**config.mk**
```make
export PLATFORM = asap7
export DESIGN_NAME = addsub_pipe
export DESIGN_NICKNAME = d
export VERILOG_FILES = /design/src/rtl/addsub_pipe.sv
export SDC_FILE = /design/constraint.sdc
export NUM_CORES = 1
export LEC_CHECK = 0
export BUFFER_PORTS_ARGS = -buffer_cell BUFx3_ASAP7_75t_R
export CORE_MARGIN = 2
export CORE_UTILIZATION = 54
export CORNER = TC
export DETAILED_ROUTE_END_ITERATION = 10
export PLACE_DENSITY_LB_ADDON = 0.2
export REMOVE_ABC_BUFFERS = 1
export SETUP_SLACK_MARGIN = 30.0
export SYNTH_ARGS = -nofsm -noshare
export SYNTH_HDL_FRONTEND = slang
export SYNTH_SLANG_ARGS = --single-unit
```
**constraint.sdc**
```tcl
# times in ps, capacitances in fF
create_clock -name clk -period 380 [get_ports clk]
set_clock_uncertainty 20 [all_clocks]
set_input_delay 19 -clock clk [delete_from_list [all_inputs] [get_ports clk]]
set_output_delay 19 -clock clk [all_outputs]
set_load 0.5 [all_outputs]
```
**src/rtl/addsub_pipe.sv**
```systemverilog
// Pipelined WIDTH-bit adder/subtractor: the carry chain is cut into CHUNK-bit slices,
// one register stage per slice, with a valid/ready handshake and status flags.
module addsub_pipe #(
  parameter int unsigned WIDTH = 8,
  parameter int unsigned CHUNK = 4
) (
  input  logic             clk,
  input  logic             rst,
  input  logic             in_valid,
  output logic             in_ready,
  input  logic [WIDTH-1:0] input_a,
  input  logic [WIDTH-1:0] input_b,
  input  logic             input_carry,
  input  logic             op_sub,
  output logic             out_valid,
  input  logic             out_ready,
  output logic [WIDTH-1:0] output_sum,
  output logic             output_carry,
  output logic             flag_ovf,
  output logic             flag_zero,
  output logic             flag_neg
);

  localparam int unsigned STAGES = WIDTH / CHUNK;
  localparam int unsigned MSB    = WIDTH - 1;

  // Per-stage registers: operand A, inverted-or-not operand B, partial sum, slice carry.
  logic [STAGES-1:0]            v_q, v_d;
  logic [STAGES-1:0]            c_q, c_d;
  logic [STAGES-1:0][WIDTH-1:0] a_q, a_d;
  logic [STAGES-1:0][WIDTH-1:0] b_q, b_d;
  logic [STAGES-1:0][WIDTH-1:0] s_q, s_d;

  // Stage inputs: stage 0 sees the ports, stage k sees the registers of stage k-1.
  logic [STAGES-1:0]            v_in;
  logic [STAGES-1:0]            c_in;
  logic [STAGES-1:0][WIDTH-1:0] a_in;
  logic [STAGES-1:0][WIDTH-1:0] b_in;
  logic [STAGES-1:0][WIDTH-1:0] s_in;

  logic             adv;
  logic [CHUNK:0]   slice_sum;

  assign adv      = !v_q[STAGES-1] | out_ready;
  assign in_ready = adv;

  always_comb begin
    v_in    = '0;
    c_in    = '0;
    a_in    = '0;
    b_in    = '0;
    s_in    = '0;
    v_in[0] = in_valid;
    c_in[0] = input_carry;
    a_in[0] = input_a;
    b_in[0] = op_sub ? ~input_b : input_b;
    for (int k = 1; k < STAGES; k++) begin
      v_in[k] = v_q[k-1];
      c_in[k] = c_q[k-1];
      a_in[k] = a_q[k-1];
      b_in[k] = b_q[k-1];
      s_in[k] = s_q[k-1];
    end
  end

  // Data registers only load on a valid slot so the outputs hold across bubbles.
  always_comb begin
    v_d       = v_in;
    c_d       = c_q;
    a_d       = a_q;
    b_d       = b_q;
    s_d       = s_q;
    slice_sum = '0;
    for (int k = 0; k < STAGES; k++) begin
      slice_sum = {1'b0, a_in[k][k*CHUNK +: CHUNK]} + {1'b0, b_in[k][k*CHUNK +: CHUNK]}
                + {{CHUNK{1'b0}}, c_in[k]};
      if (v_in[k]) begin
        a_d[k]                  = a_in[k];
        b_d[k]                  = b_in[k];
        s_d[k]                  = s_in[k];
        s_d[k][k*CHUNK +: CHUNK] = slice_sum[CHUNK-1:0];
        c_d[k]                  = slice_sum[CHUNK];
      end
    end
  end

  always_ff @(posedge clk) begin
    if (rst) begin
      v_q <= '0;
      c_q <= '0;
      a_q <= '0;
      b_q <= '0;
      s_q <= '0;
    end else if (adv) begin
      v_q <= v_d;
      c_q <= c_d;
      a_q <= a_d;
      b_q <= b_d;
      s_q <= s_d;
    end
  end

  assign out_valid    = v_q[STAGES-1];
  assign output_sum   = s_q[STAGES-1];
  assign output_carry = c_q[STAGES-1];
  assign flag_ovf     = (a_q[STAGES-1][MSB] == b_q[STAGES-1][MSB]) &
                        (s_q[STAGES-1][MSB] != a_q[STAGES-1][MSB]);
  assign flag_zero    = (s_q[STAGES-1] == '0);
  assign flag_neg     = s_q[STAGES-1][MSB];

endmodule

```
=== Word level (Yosys, flattened, before mapping) ===
Index checks and enable logic that the tools add are counted.

* Equality and inequality tests: 2
* $add $sub $neg: 4
* Bitwise logic cells: 3
* Reductions and logical operators: 4
* Multiplexer cells: 1

{| class="wikitable"
|+ Operators by type and width
! cell !! count
|-
| $add A4 B4 Y5 || 2
|-
| $add A5 B1 Y5 || 2
|-
| $logic_not A8 Y1 || 1
|-
| $mux W8 || 1
|-
| $not A8 Y8 || 1
|-
| $reduce_and A2 Y1 || 2
|-
| $and A1 B1 Y1 || 1
|-
| $eq A1 B1 Y1 || 1
|-
| $logic_not A1 Y1 || 1
|-
| $ne A1 B1 Y1 || 1
|-
| $or A1 B1 Y1 || 1
|}

* Output and inout bits: 14
* Word-level logic and storage cells: 23
* Input port bits: 22
* Register bits after elaboration: 48

=== Logic depth before layout (Yosys ltp) ===
Gate-level depths: netlist of the first run.

* Depth after elaboration: 4
* Mapped depth: 9
* Mapped depth without buffers: 9

=== Worst setup path after synthesis of the first run ===
No wires, ideal clock.

* Path type: register to register
* Start: register a_q, in the netlist a_in[12]
* End: register s_q, in the netlist output_sum[7]
* Arrival: 282.7 ps
* Stages on the path, launching flop included: 10
* Path buffers: 0
* Path slack: 57.2 ps
* Period minus slack after synthesis: 322.8 ps
* Setup time: 20.1 ps
* Data required time: 339.9 ps
* Cell sequence: DFFHQNx1 INVx1 FAx1 INVx1 FAx1 FAx1 XOR2x2 XNOR2x2 NAND2x1 OA211x2

* Word-level cells in the longest chain between the ends: 2

{| class="wikitable"
|+ RTL lines
! item !! line !! RTL
|-
| from (decl) || 30 || <nowiki>logic [STAGES-1:0][WIDTH-1:0] a_q, a_d;</nowiki>
|-
| from (signal assigned) || 91 || <nowiki>a_q <= '0;</nowiki>
|-
| from (signal assigned) || 97 || <nowiki>a_q <= a_d;</nowiki>
|-
| $add A4 B4 Y5 || 75 || <nowiki>slice_sum = {1'b0, a_in[k][k*CHUNK +: CHUNK]} + {1'b0, b_in[k][k*CHUNK +: CHUNK]}</nowiki>
|-
| $add A5 B1 Y5 || 76 || <nowiki>+ {{CHUNK{1'b0}}, c_in[k]};</nowiki>
|-
| to (signal assigned) || 93 || <nowiki>s_q <= '0;</nowiki>
|-
| to (signal assigned) || 99 || <nowiki>s_q <= s_d;</nowiki>
|-
| to (decl) || 32 || <nowiki>logic [STAGES-1:0][WIDTH-1:0] s_q, s_d;</nowiki>
|}

Every way passes these cells.
A chain may end at the register's enable or synchronous reset.

=== Final worst setup path of the first run ===
Same ends and word-level chain as after synthesis.

==> results of run 1 <==
## logic make-up after synthesis
| kind of cell | synth area share |
|---|---|
| compound gates | 0.232 |
| buf+inv | 0.0977 |
| simple gates | 0.150 |
| flops | 0.360 |
| xor+xnor | 0.0922 |
| fa+ha+maj | 0.0672 |
## layer usage
layer	track usage	vias to the layer above
M1	-	642
M2	0.0889	819
M3	0.0957	81
M4	0.0179	23
M5	0.0245	0
M6	0	0
M7	0	-
## synth_stat cells
cell       n
MAJx2      3
XNOR2x2    4
XNOR2x1    1
AND4x1     1
AND2x2     1
OA211x2   25
OR2x2      1
BUFx2      7
AOI21x1    1
INVx1     29
AO32x1     1
DFFHQNx1  26
OR3x1      1
BUFx3      1
AO221x1    2
OA21x2     3
XOR2x2     7
AND5x1     1
NOR2x1     5
FAx1       5
BUFx4f     1
AO21x1    13
NAND2x1   23
AND3x1     1
INVx3      1
AND2x4     1
## worst max-delay path, delay by kind of cell (launching register included)
| kind | cells | cell delay (ps) |
|---|---|---|
| AND/OR/NAND/NOR | 1 | 9 |
| XOR/XNOR | 2 | 77 |
| flip-flops | 1 | 59 |
| AO/OA/AOI/OAI | 1 | 31 |
| buffers and inverters | 2 | 35 |
| adder cells (fa/ha/maj) | 3 | 97 |
## cell type report
| class | count | area, sq um |
|---|---|---|
| Tap cell | 44 | 1.28 |
| Timing Repair Buffer | 61 | 4.96 |
| Clock inverter | 1 | 0.0729 |
| Sequential cell | 26 | 7.58 |
| Clock buffer | 3 | 0.219 |
| Inverter | 30 | 1.34 |
| Multi-Input combinational cell | 100 | 11.4 |
| Fill cell | 187 | 9.71 |
## registers in the layout (all words and copies together), names as in the netlist
name        count
b_in            4
a_q             1
output_sum      8
b_q             1
s_in            4
c_q             2
v_q             2
a_in            4
## worst max-delay path by stage
stage	startpoint	end	slack (ps)	depth (start not counted)
4_1_cts	a_in[12]$_SDFFE_PP0P_	output_sum[7]$_SDFFE_PP0P_	42	9
2_1_floorplan	a_in[12]$_SDFFE_PP0P_	output_sum[7]$_SDFFE_PP0P_	56	9
6_report	a_in[12]$_SDFFE_PP0P_	output_sum[7]$_SDFFE_PP0P_	43	9
5_1_grt	a_in[12]$_SDFFE_PP0P_	output_sum[7]$_SDFFE_PP0P_	31	9
3_5_place_dp	op_sub	s_in[10]$_SDFFE_PP0P_	42	8
3_3_place_gp	op_sub	s_in[10]$_SDFFE_PP0P_	50	8
## power by group
part / switching [uW] / leakage (uW) / internal [uW]
clock network: 24.9 / 0.000281 / 9.37
logic: 25.4 / 0.0161 / 37.1
registers: 5.07 / 0.00588 / 89.0
total: 55.3 / 0.0223 / 135
## metrics by stage
stage	hold slack (ps)	cells	area (sq um)	power (uW)	utilization
floorplan	-6.29	156	20.3	139	-
global placement	11.9	235	24.7	154	0.675
detailed placement	12.6	235	24.7	155	0.675
CTS	0.544	265	26.9	191	0.734
global route	2.07	265	26.9	197	0.734
finish	0.320	265	26.9	191	0.734
==> flow_summary.ini, run 1 <==
[status]
status = finished clean

[synthesis]
syn_inst = 165
netlist.area_leader.share = 0.360
ys_seq_area_frac = 0.360
synthTopCellsByArea = DFFHQNx1, OA211x2, NAND2x1
synth_top_cell_by_area = DFFHQNx1
syn_avg_cell_area_sq_um = 0.128
synth_cell_type_count = 26
synth_area_sq_um = 21.0
synth.ff_latch_count = 26
synth-warning-count = 1

[sta]
setup_ws_ps = 42.6
setup_viol = 0
fin_crit_ps = 337
slew_violations = 0
rsz0062_at_grt = false
timing.fmax_mhz = 2960
maxSlewHeadroom = 0.523
fin_crit_sh = 0.888
hold_viol = 0
fin_setup_tns_ps = 0
worstMarginPinSlew_ps = 153

[cts]
cts_setup_buffers = 0
path_clk_slew_ps = 47
cts_sinks = 26
cts_hold_buffers = 26
h-tree-depth = 1
clkLatencyLatePin_ps = 52
cts_buffers = 3
cts_resized = 0
clock_path_buffers = 2
cts_tree = done
cts_root_buffer = BUFx2

[detailed_routing]
drtAntennaViolNets = 0
m3WireLength_um = 192
top_layer = M5
drt_iter0_markers = 66
first_pass_iters = 4
wire_per_inst_um = 1.48
m4WireLength_um = 37
avgViaCountPerCell = 5.91
drc_errors = 0
wirelength_um = 392
vias = 1565
m2Wirelength_um = 133

[setup_path]
cp-end-kind = flop
crit_required_ps = 404
worstReg2RegStart = a_in[12]$_SDFFE_PP0P_
cpMostUsedCell = FAx1
regToRegSetupSlack_ps = 43
worstPathCellList = INVx1 -> FAx1 -> INVx1 -> FAx1 -> FAx1 -> XOR2x2 -> XNOR2x2 -> NAND2x1 -> OA211x2
arrival_ps = 361
slowest_stage = DFFHQNx1
cp-start-kind = flop
path_class = flop to flop
path_max_fanout = 2
reg2reg_depth = 9
r2r-end = output_sum[7]$_SDFFE_PP0P_
max_stage_delay_ps = 59

[die]
fp.dieH_um = 10.2
dieArea_sq_um = 105
core-area_sq_um = 36.6
start_util = 0.575
pin_count = 36
rows = 22
die_x_um = 10.2

[min_path]
min_path_type = input pin to flop
min_from = input_carry
min_to = s_in[8]$_SDFFE_PP0P_
hold_path_depth = 4

[global_route]
overflow = 0
grt_max_degree = 25
grt_pass1_wl_um = 640
grt_usage = 0.0466
grt_pass1_vias = 1486

[place]
place.gp.congestion = 0.486
port_buffers = 35
dp_hpwl_um = 316
place_ws_ps = 41.8

[power]
p_per_area_mw_per_mm2 = 7100
leakage_uw = 0.0223
ir_drop_mv = 2.72

[final_layout]
area_delta_synth_final_pct = 27.7
nets = 249
drive_gt1_frac = 0.502
diodes = 0
final_common_cell = BUFx3
final_cell_mix = BUFx3, INVx1, BUFx2

[flow_run]
maxCapViolCount = 0
No activity file was read; power rests on OpenSTA's default activity.
==> inputs of run 2 (changes only) <==
--- a/config.mk
+++ b/config.mk
@@ -6,9 +6,9 @@
 export NUM_CORES = 1
 export LEC_CHECK = 0
 export BUFFER_PORTS_ARGS = -buffer_cell BUFx3_ASAP7_75t_R
-export CORE_MARGIN = 2
 export CORE_UTILIZATION = 54
 export CORNER = TC
+export CTS_BUF_LIST = BUFx8_ASAP7_75t_R BUFx16f_ASAP7_75t_R
 export DETAILED_ROUTE_END_ITERATION = 10
 export PLACE_DENSITY_LB_ADDON = 0.2
 export REMOVE_ABC_BUFFERS = 1
==> run 2 against run 1 <==
Compared with the run above: clock power increased by 76%; sequential share of layout area increased by 0.74 points; worst hold slack improved by 0.19 ps; final cell count decreased by 5.7%; largest power group unchanged; highest routed layer unchanged; global-route usage increased by 2.4 points; core utilization decreased by 2.5 points; first-iteration DRC count decreased by 36%; register-to-register slack improved by 8 ps; largest cell class unchanged; sequential power increased by 1%.
==> flow_summary.ini, run 2 (synthesized netlist as in run 1, its figures left out) <==
[die]
core-area_sq_um = 36.9
dieArea_sq_um = 67.9
fp.dieH_um = 8.24
pin_count = 36
die_x_um = 8.24
rows = 22
start_util = 0.570

[final_layout]
area_delta_synth_final_pct = 24.4
final_util = 0.709
largest_register_ffs = 8
diodes = 0
final_cells = 250
stdcell_area_sq_um = 26.2
final_common_cell = BUFx3
drive_gt1_frac = 0.466
final_cell_mix = BUFx3, INVx1, DFFHQNx1
nets = 234

[power]
total_power_uw = 214
leakage_uw = 0.0218
p_per_area_mw_per_mm2 = 8190
ir_drop_mv = 3.03

[detailed_routing]
wire_per_inst_um = 1.44
first_pass_iters = 4
vias = 1479
avgViaCountPerCell = 5.92
drtAntennaViolNets = 0
wirelength_um = 360
drc_errors = 0
drt_iter0_markers = 42

[sta]
rsz0062_at_grt = false
maxSlewHeadroom = 0.522
fin_crit_sh = 0.866
hold_viol = 0
timing.fmax_mhz = 3040
fin_crit_ps = 329
setup_viol = 0
fin_setup_tns_ps = 0
slew_violations = 0
worstMarginPinSlew_ps = 153

[place]
dp_hpwl_um = 280
port_buffers = 35
place_inst = 235
place.gp.congestion = 0.482
placed_area_sq_um = 24.7

[cts]
cts_root_buffer = BUFx8
h-tree-depth = 1
clkLatencyLatePin_ps = 46
cts_buffers = 3
cts_sinks = 26
path_clk_slew_ps = 17
cts_tree = done
clock_path_buffers = 2
cts_resized = 0

[global_route]
grt_pass1_wl_um = 611
overflow = 0
grt_usage = 0.0708
grt_max_degree = 25
grt_pass1_vias = 1504

[flow_run]
maxCapViolCount = 0

[setup_path]
path_class = flop to flop
reg2reg_depth = 9
crit_required_ps = 395
worstPathCellList = INVx1 -> FAx1 -> INVx1 -> FAx1 -> FAx1 -> XOR2x2 -> XNOR2x2 -> NAND2x1 -> OA211x2
cpMostUsedCell = FAx1
path_depth = 9
arrival_ps = 344
crit_path_end = output_sum[7]$_SDFFE_PP0P_
path_max_fanout = 2
r2r-end = output_sum[7]$_SDFFE_PP0P_
path_buf_inv = 2
worstReg2RegStart = a_in[12]$_SDFFE_PP0P_
critPathTopFamily = adder cells
regToRegSetupSlack_ps = 51
crit_start = a_in[12]$_SDFFE_PP0P_
slowest_stage = DFFHQNx1
cp-start-kind = flop
max_stage_delay_ps = 52
cp-end-kind = flop

[status]
status = finished clean

[min_path]
min_path_type = input pin to flop
-- run 2: changes by cell type in the layout (fill, tap and decap cells not counted), sizes merged --
cell and delta:
BUF -14, INV -1
-- run 2: timing repair --
action,CTS,global route
hold buffers,10,1
endpoints found under the setup margin,0,0
hold endpoints to repair,6,1
setup buffers,0,0
-- run 2: final cells by class --
cell class,count,area [sq um]
Clock buffer,4,0.700
Inverter,30,1.34
Tap cell,44,1.28
Sequential cell,26,7.58
Fill cell,194,10.7
Multi-Input combinational cell,100,11.4
Timing Repair Buffer,46,3.86
-- run 2: power breakdown --
group / total, uW / switching (uW) / internal [uW]
combinational: 59.1 / 24.4 / 34.7
sequential: 94.9 / 5.06 / 89.9
clock: 60.3 / 24.6 / 35.8
total: 214 / 54.0 / 160
-- run 2: worst min-delay path: stages --
cell and delay [ps]:
BUFx2 15, BUFx3 16, OA211x2 30
-- run 2: how the worst min path moves through the flow --
stage | start | end | slack, ps | cells after the start
2_1_floorplan | rst | v_q[1]$_SDFFE_PP0P_ | -6 | 1
3_3_place_gp | rst | v_q[1]$_SDFFE_PP0P_ | 12 | 2
3_5_place_dp | rst | v_q[1]$_SDFFE_PP0P_ | 12 | 2
4_1_cts | input_a[5] | a_in[13]$_SDFFE_PP0P_ | 0.02 | 3
5_1_grt | input_a[4] | a_in[12]$_SDFFE_PP0P_ | 0.7 | 3
6_report | input_a[4] | a_in[12]$_SDFFE_PP0P_ | 0.5 | 3
-- run 2: per-layer routing --
metal	wire (um)	GRT usage	part of all wire	up-vias
M7	0	0	0	-
M1	-	-	-	611
M4	28	0.0252	0.078	29
M6	0	0	0	0
M5	21	0.0348	0.058	0
M3	189	0.154	0.53	67
M2	120	0.131	0.33	772
-- run 2: through the flow --
step | hold slack, ps | worst slack, ps
after global placement | 11.8 | 50.2
after CTS | 0.0167 | 48.2
after global routing | 0.716 | 39.3
final | 0.507 | 50.8
after detailed placement | 12.4 | 43.6
after floorplan | -6.29 | 55.5
==> inputs of run 3 (changes only) <==
--- a/config.mk
+++ b/config.mk
@@ -5,8 +5,10 @@
 export SDC_FILE = /design/constraint.sdc
 export NUM_CORES = 1
 export LEC_CHECK = 0
+export ABC_AREA = 1
+export ABC_CLOCK_PERIOD_IN_PS = 380
 export BUFFER_PORTS_ARGS = -buffer_cell BUFx3_ASAP7_75t_R
-export CORE_UTILIZATION = 54
+export CORE_UTILIZATION = 55
 export CORNER = TC
 export CTS_BUF_LIST = BUFx8_ASAP7_75t_R BUFx16f_ASAP7_75t_R
 export DETAILED_ROUTE_END_ITERATION = 10
==> run 3 against run 2 <==
Compared with the run above: via count is 2.6% lower; fmax up 17%; worst hold slack improved by 0.76 ps; non-clock buffer count grew 4; worst setup slack improved by 49 ps; largest cell class unchanged; sequential share of layout area down 0.51 points; final cell count is 1.6% higher; sequential cell count stayed put; clock power decreased by 11%; routed wire length down 6.9%; global-route usage shrank 0.37 points; design area rose by 1.8%.
==> flow_summary.ini, run 3 <==
[final_layout]
area_delta_synth_final_pct = 24.2
nets = 238
final_cell_mix = BUFx3, INVx1, DFFHQNx1
stdcell_area_sq_um = 26.6
fillers = 200
diodes = 0
drive_gt1_frac = 0.429
seq_area_sq_um = 7.58
largest_register_ffs = 8
final_common_cell = BUFx3
multi_input_area_sq_um = 11.5

[cts]
clkLatencyLatePin_ps = 46
cts_setup_buffers = 0
path_clk_slew_ps = 18
h-tree-depth = 1
cts_root_buffer = BUFx8
cts_sinks = 26
cts_buffers = 3
cts_tree = done
clock_path_buffers = 2

[detailed_routing]
m3WireLength_um = 163
first_pass_iters = 2
drt_iter0_markers = 15
m4WireLength_um = 30
avgViaCountPerCell = 5.67
drtAntennaViolNets = 0
m2Wirelength_um = 125
wirelength_um = 335
vias = 1440
drc_errors = 0
wire_per_inst_um = 1.32

[power]
switching_share = 0.279
p_sw_uw = 58.7
ir_drop_mv = 2.94
pwr-share-seq = 0.452
p_per_area_mw_per_mm2 = 7890
total_power_uw = 210
power.internal_uw = 151
leakage_uw = 0.0219
power_frac_comb = 0.293
clkPwrFrac = 0.254

[sta]
maxSlewHeadroom = 0.656
worstMarginPinSlew_ps = 110
rsz0062_at_grt = false
fin_setup_tns_ps = 0
timing.fmax_mhz = 3560
setup_viol = 0
setup_ws_ps = 99.4
slew_violations = 0
fin_crit_sh = 0.738
timing.hold.ws_ps = 1.27
fin_crit_ps = 281
hold_viol = 0

[place]
place_ws_ps = 90.0
port_buffers = 35
place.gp.congestion = 0.466
placed_area_sq_um = 24.9
dp_hpwl_um = 273

[synthesis]
ys_seq_area_frac = 0.354
ys.flop_type = DFFHQNx1
synth.ff_latch_count = 26
yosysMostFrequentCell = INVx1
synthTopCellsByArea = DFFHQNx1, AOI21x1, AO21x1
syn_avg_cell_area_sq_um = 0.132
synth-warning-count = 1
netlist.area_leader.share = 0.354
async_flop_share = 0
synth_commonest_cells = INVx1, DFFHQNx1, AOI21x1
synth_area_sq_um = 21.4
syn_inst = 163
synth_cell_type_count = 26
synth_top_cell_by_area = DFFHQNx1

[die]
dieArea_sq_um = 68.0
start_util = 0.581
rows = 22
core-area_sq_um = 36.9
pin_count = 36
die_x_um = 8.24
fp.dieH_um = 8.24

[min_path]
min_to = s_in[11]$_SDFFE_PP0P_
min_from = input_a[3]
hold_path_depth = 4
min_path_type = input pin to flop

[global_route]
grt_pass1_wl_um = 594
overflow = 0
grt_max_degree = 19
grt_pass1_vias = 1431
grt_usage = 0.0671

[setup_path]
cp-start-kind = flop
crit_required_ps = 395
r2r-end = c_q[1]$_SDFFE_PP0P_
path_max_fanout = 12
path_class = flop to flop
worstReg2RegStart = v_q[1]$_SDFFE_PP0P_
reg2reg_depth = 5
cp-end-kind = flop
regToRegSetupSlack_ps = 99
arrival_ps = 296

[flow_run]
maxCapViolCount = 0

[status]
status = finished clean
[run 3: cell types whose count changed in the layout (fill, tap and decap cells not counted), moves of 3 or more]
| cell | change |
|---|---|
| BUFx2 | +4 |
| OA211x2 | -21 |
| NAND2x1 | -17 |
| AOI21x1 | +17 |
| AO21x1 | +4 |
| NOR2x1 | +5 |
| OAI21x1 | +4 |
| MAJx2 | -3 |
| OA21x2 | +11 |
[run 3: critical path, stage by stage, from the launching register on]
cell	delay, ps
DFFHQNx1	63
NOR2x2	26
NOR2x1	40
INVx1	63
AO21x1	41
AOI21x1	13
[run 3: worst max path at each step]
stage                                  to           startpoint  cells after the start
6_report              c_q[1]$_SDFFE_PP0P_  v_q[1]$_SDFFE_PP0P_                      5
5_1_grt               c_q[1]$_SDFFE_PP0P_  v_q[1]$_SDFFE_PP0P_                      5
4_1_cts               c_q[1]$_SDFFE_PP0P_  v_q[1]$_SDFFE_PP0P_                      5
3_5_place_dp         s_in[9]$_SDFFE_PP0P_               op_sub                      7
3_3_place_gp         s_in[9]$_SDFFE_PP0P_               op_sub                      7
2_1_floorplan  output_sum[7]$_SDFFE_PP0P_  c_q[0]$_SDFFE_PP0P_                      7
[run 3: repair_timing]
action / in CTS / in global routing
hold endpoints to repair: 19 / 0
hold buffers: 15 / 0
resized for setup: 0 / 0
[run 3: layer usage]
metal,up-vias,GRT usage,part of all wire
M1,596,-,-
M2,756,0.143,0.37
M3,71,0.134,0.49
M4,17,0.0252,0.090
M5,0,0.0251,0.048
M6,0,0,0
M7,-,0,0
[run 3: through the flow]
stage	instances	util
floorplan	156	-
CTS	254	0.722
global route	254	0.722
finish	254	0.722
global placement	235	0.676
detailed placement	235	0.676
[run 3: kinds of logic after synthesis]
logic type      count (synthesis)  synth area share
compound gates                 57             0.277
xor+xnor                       14             0.107
fa+ha+maj                       5            0.0476
buf+inv                        37             0.108
flops                          26             0.354
simple gates                   24             0.107
[run 3: cell type report]
class                   instances  share of cell area
well taps                      44              0.0482
clock buffers                   3              0.0197
multi-input cells             100               0.433
clock inverters                 1             0.00274
repair buffers                 50               0.156
flip-flops and latches         26               0.285
inverters                      30              0.0553
[run 3: power by group through the flow]
stage / Clock (uW) / Combinational [uW] / Sequential [uW]
2_1_floorplan: 0 / 42.9 / 97.3
3_3_place_gp: 0 / 58.0 / 97.8
3_5_place_dp: 0 / 58.5 / 98.0
4_1_cts: 54.4 / 62.1 / 95.2
5_1_grt: 56.3 / 65.0 / 95.4
6_report: 53.4 / 61.7 / 95.1
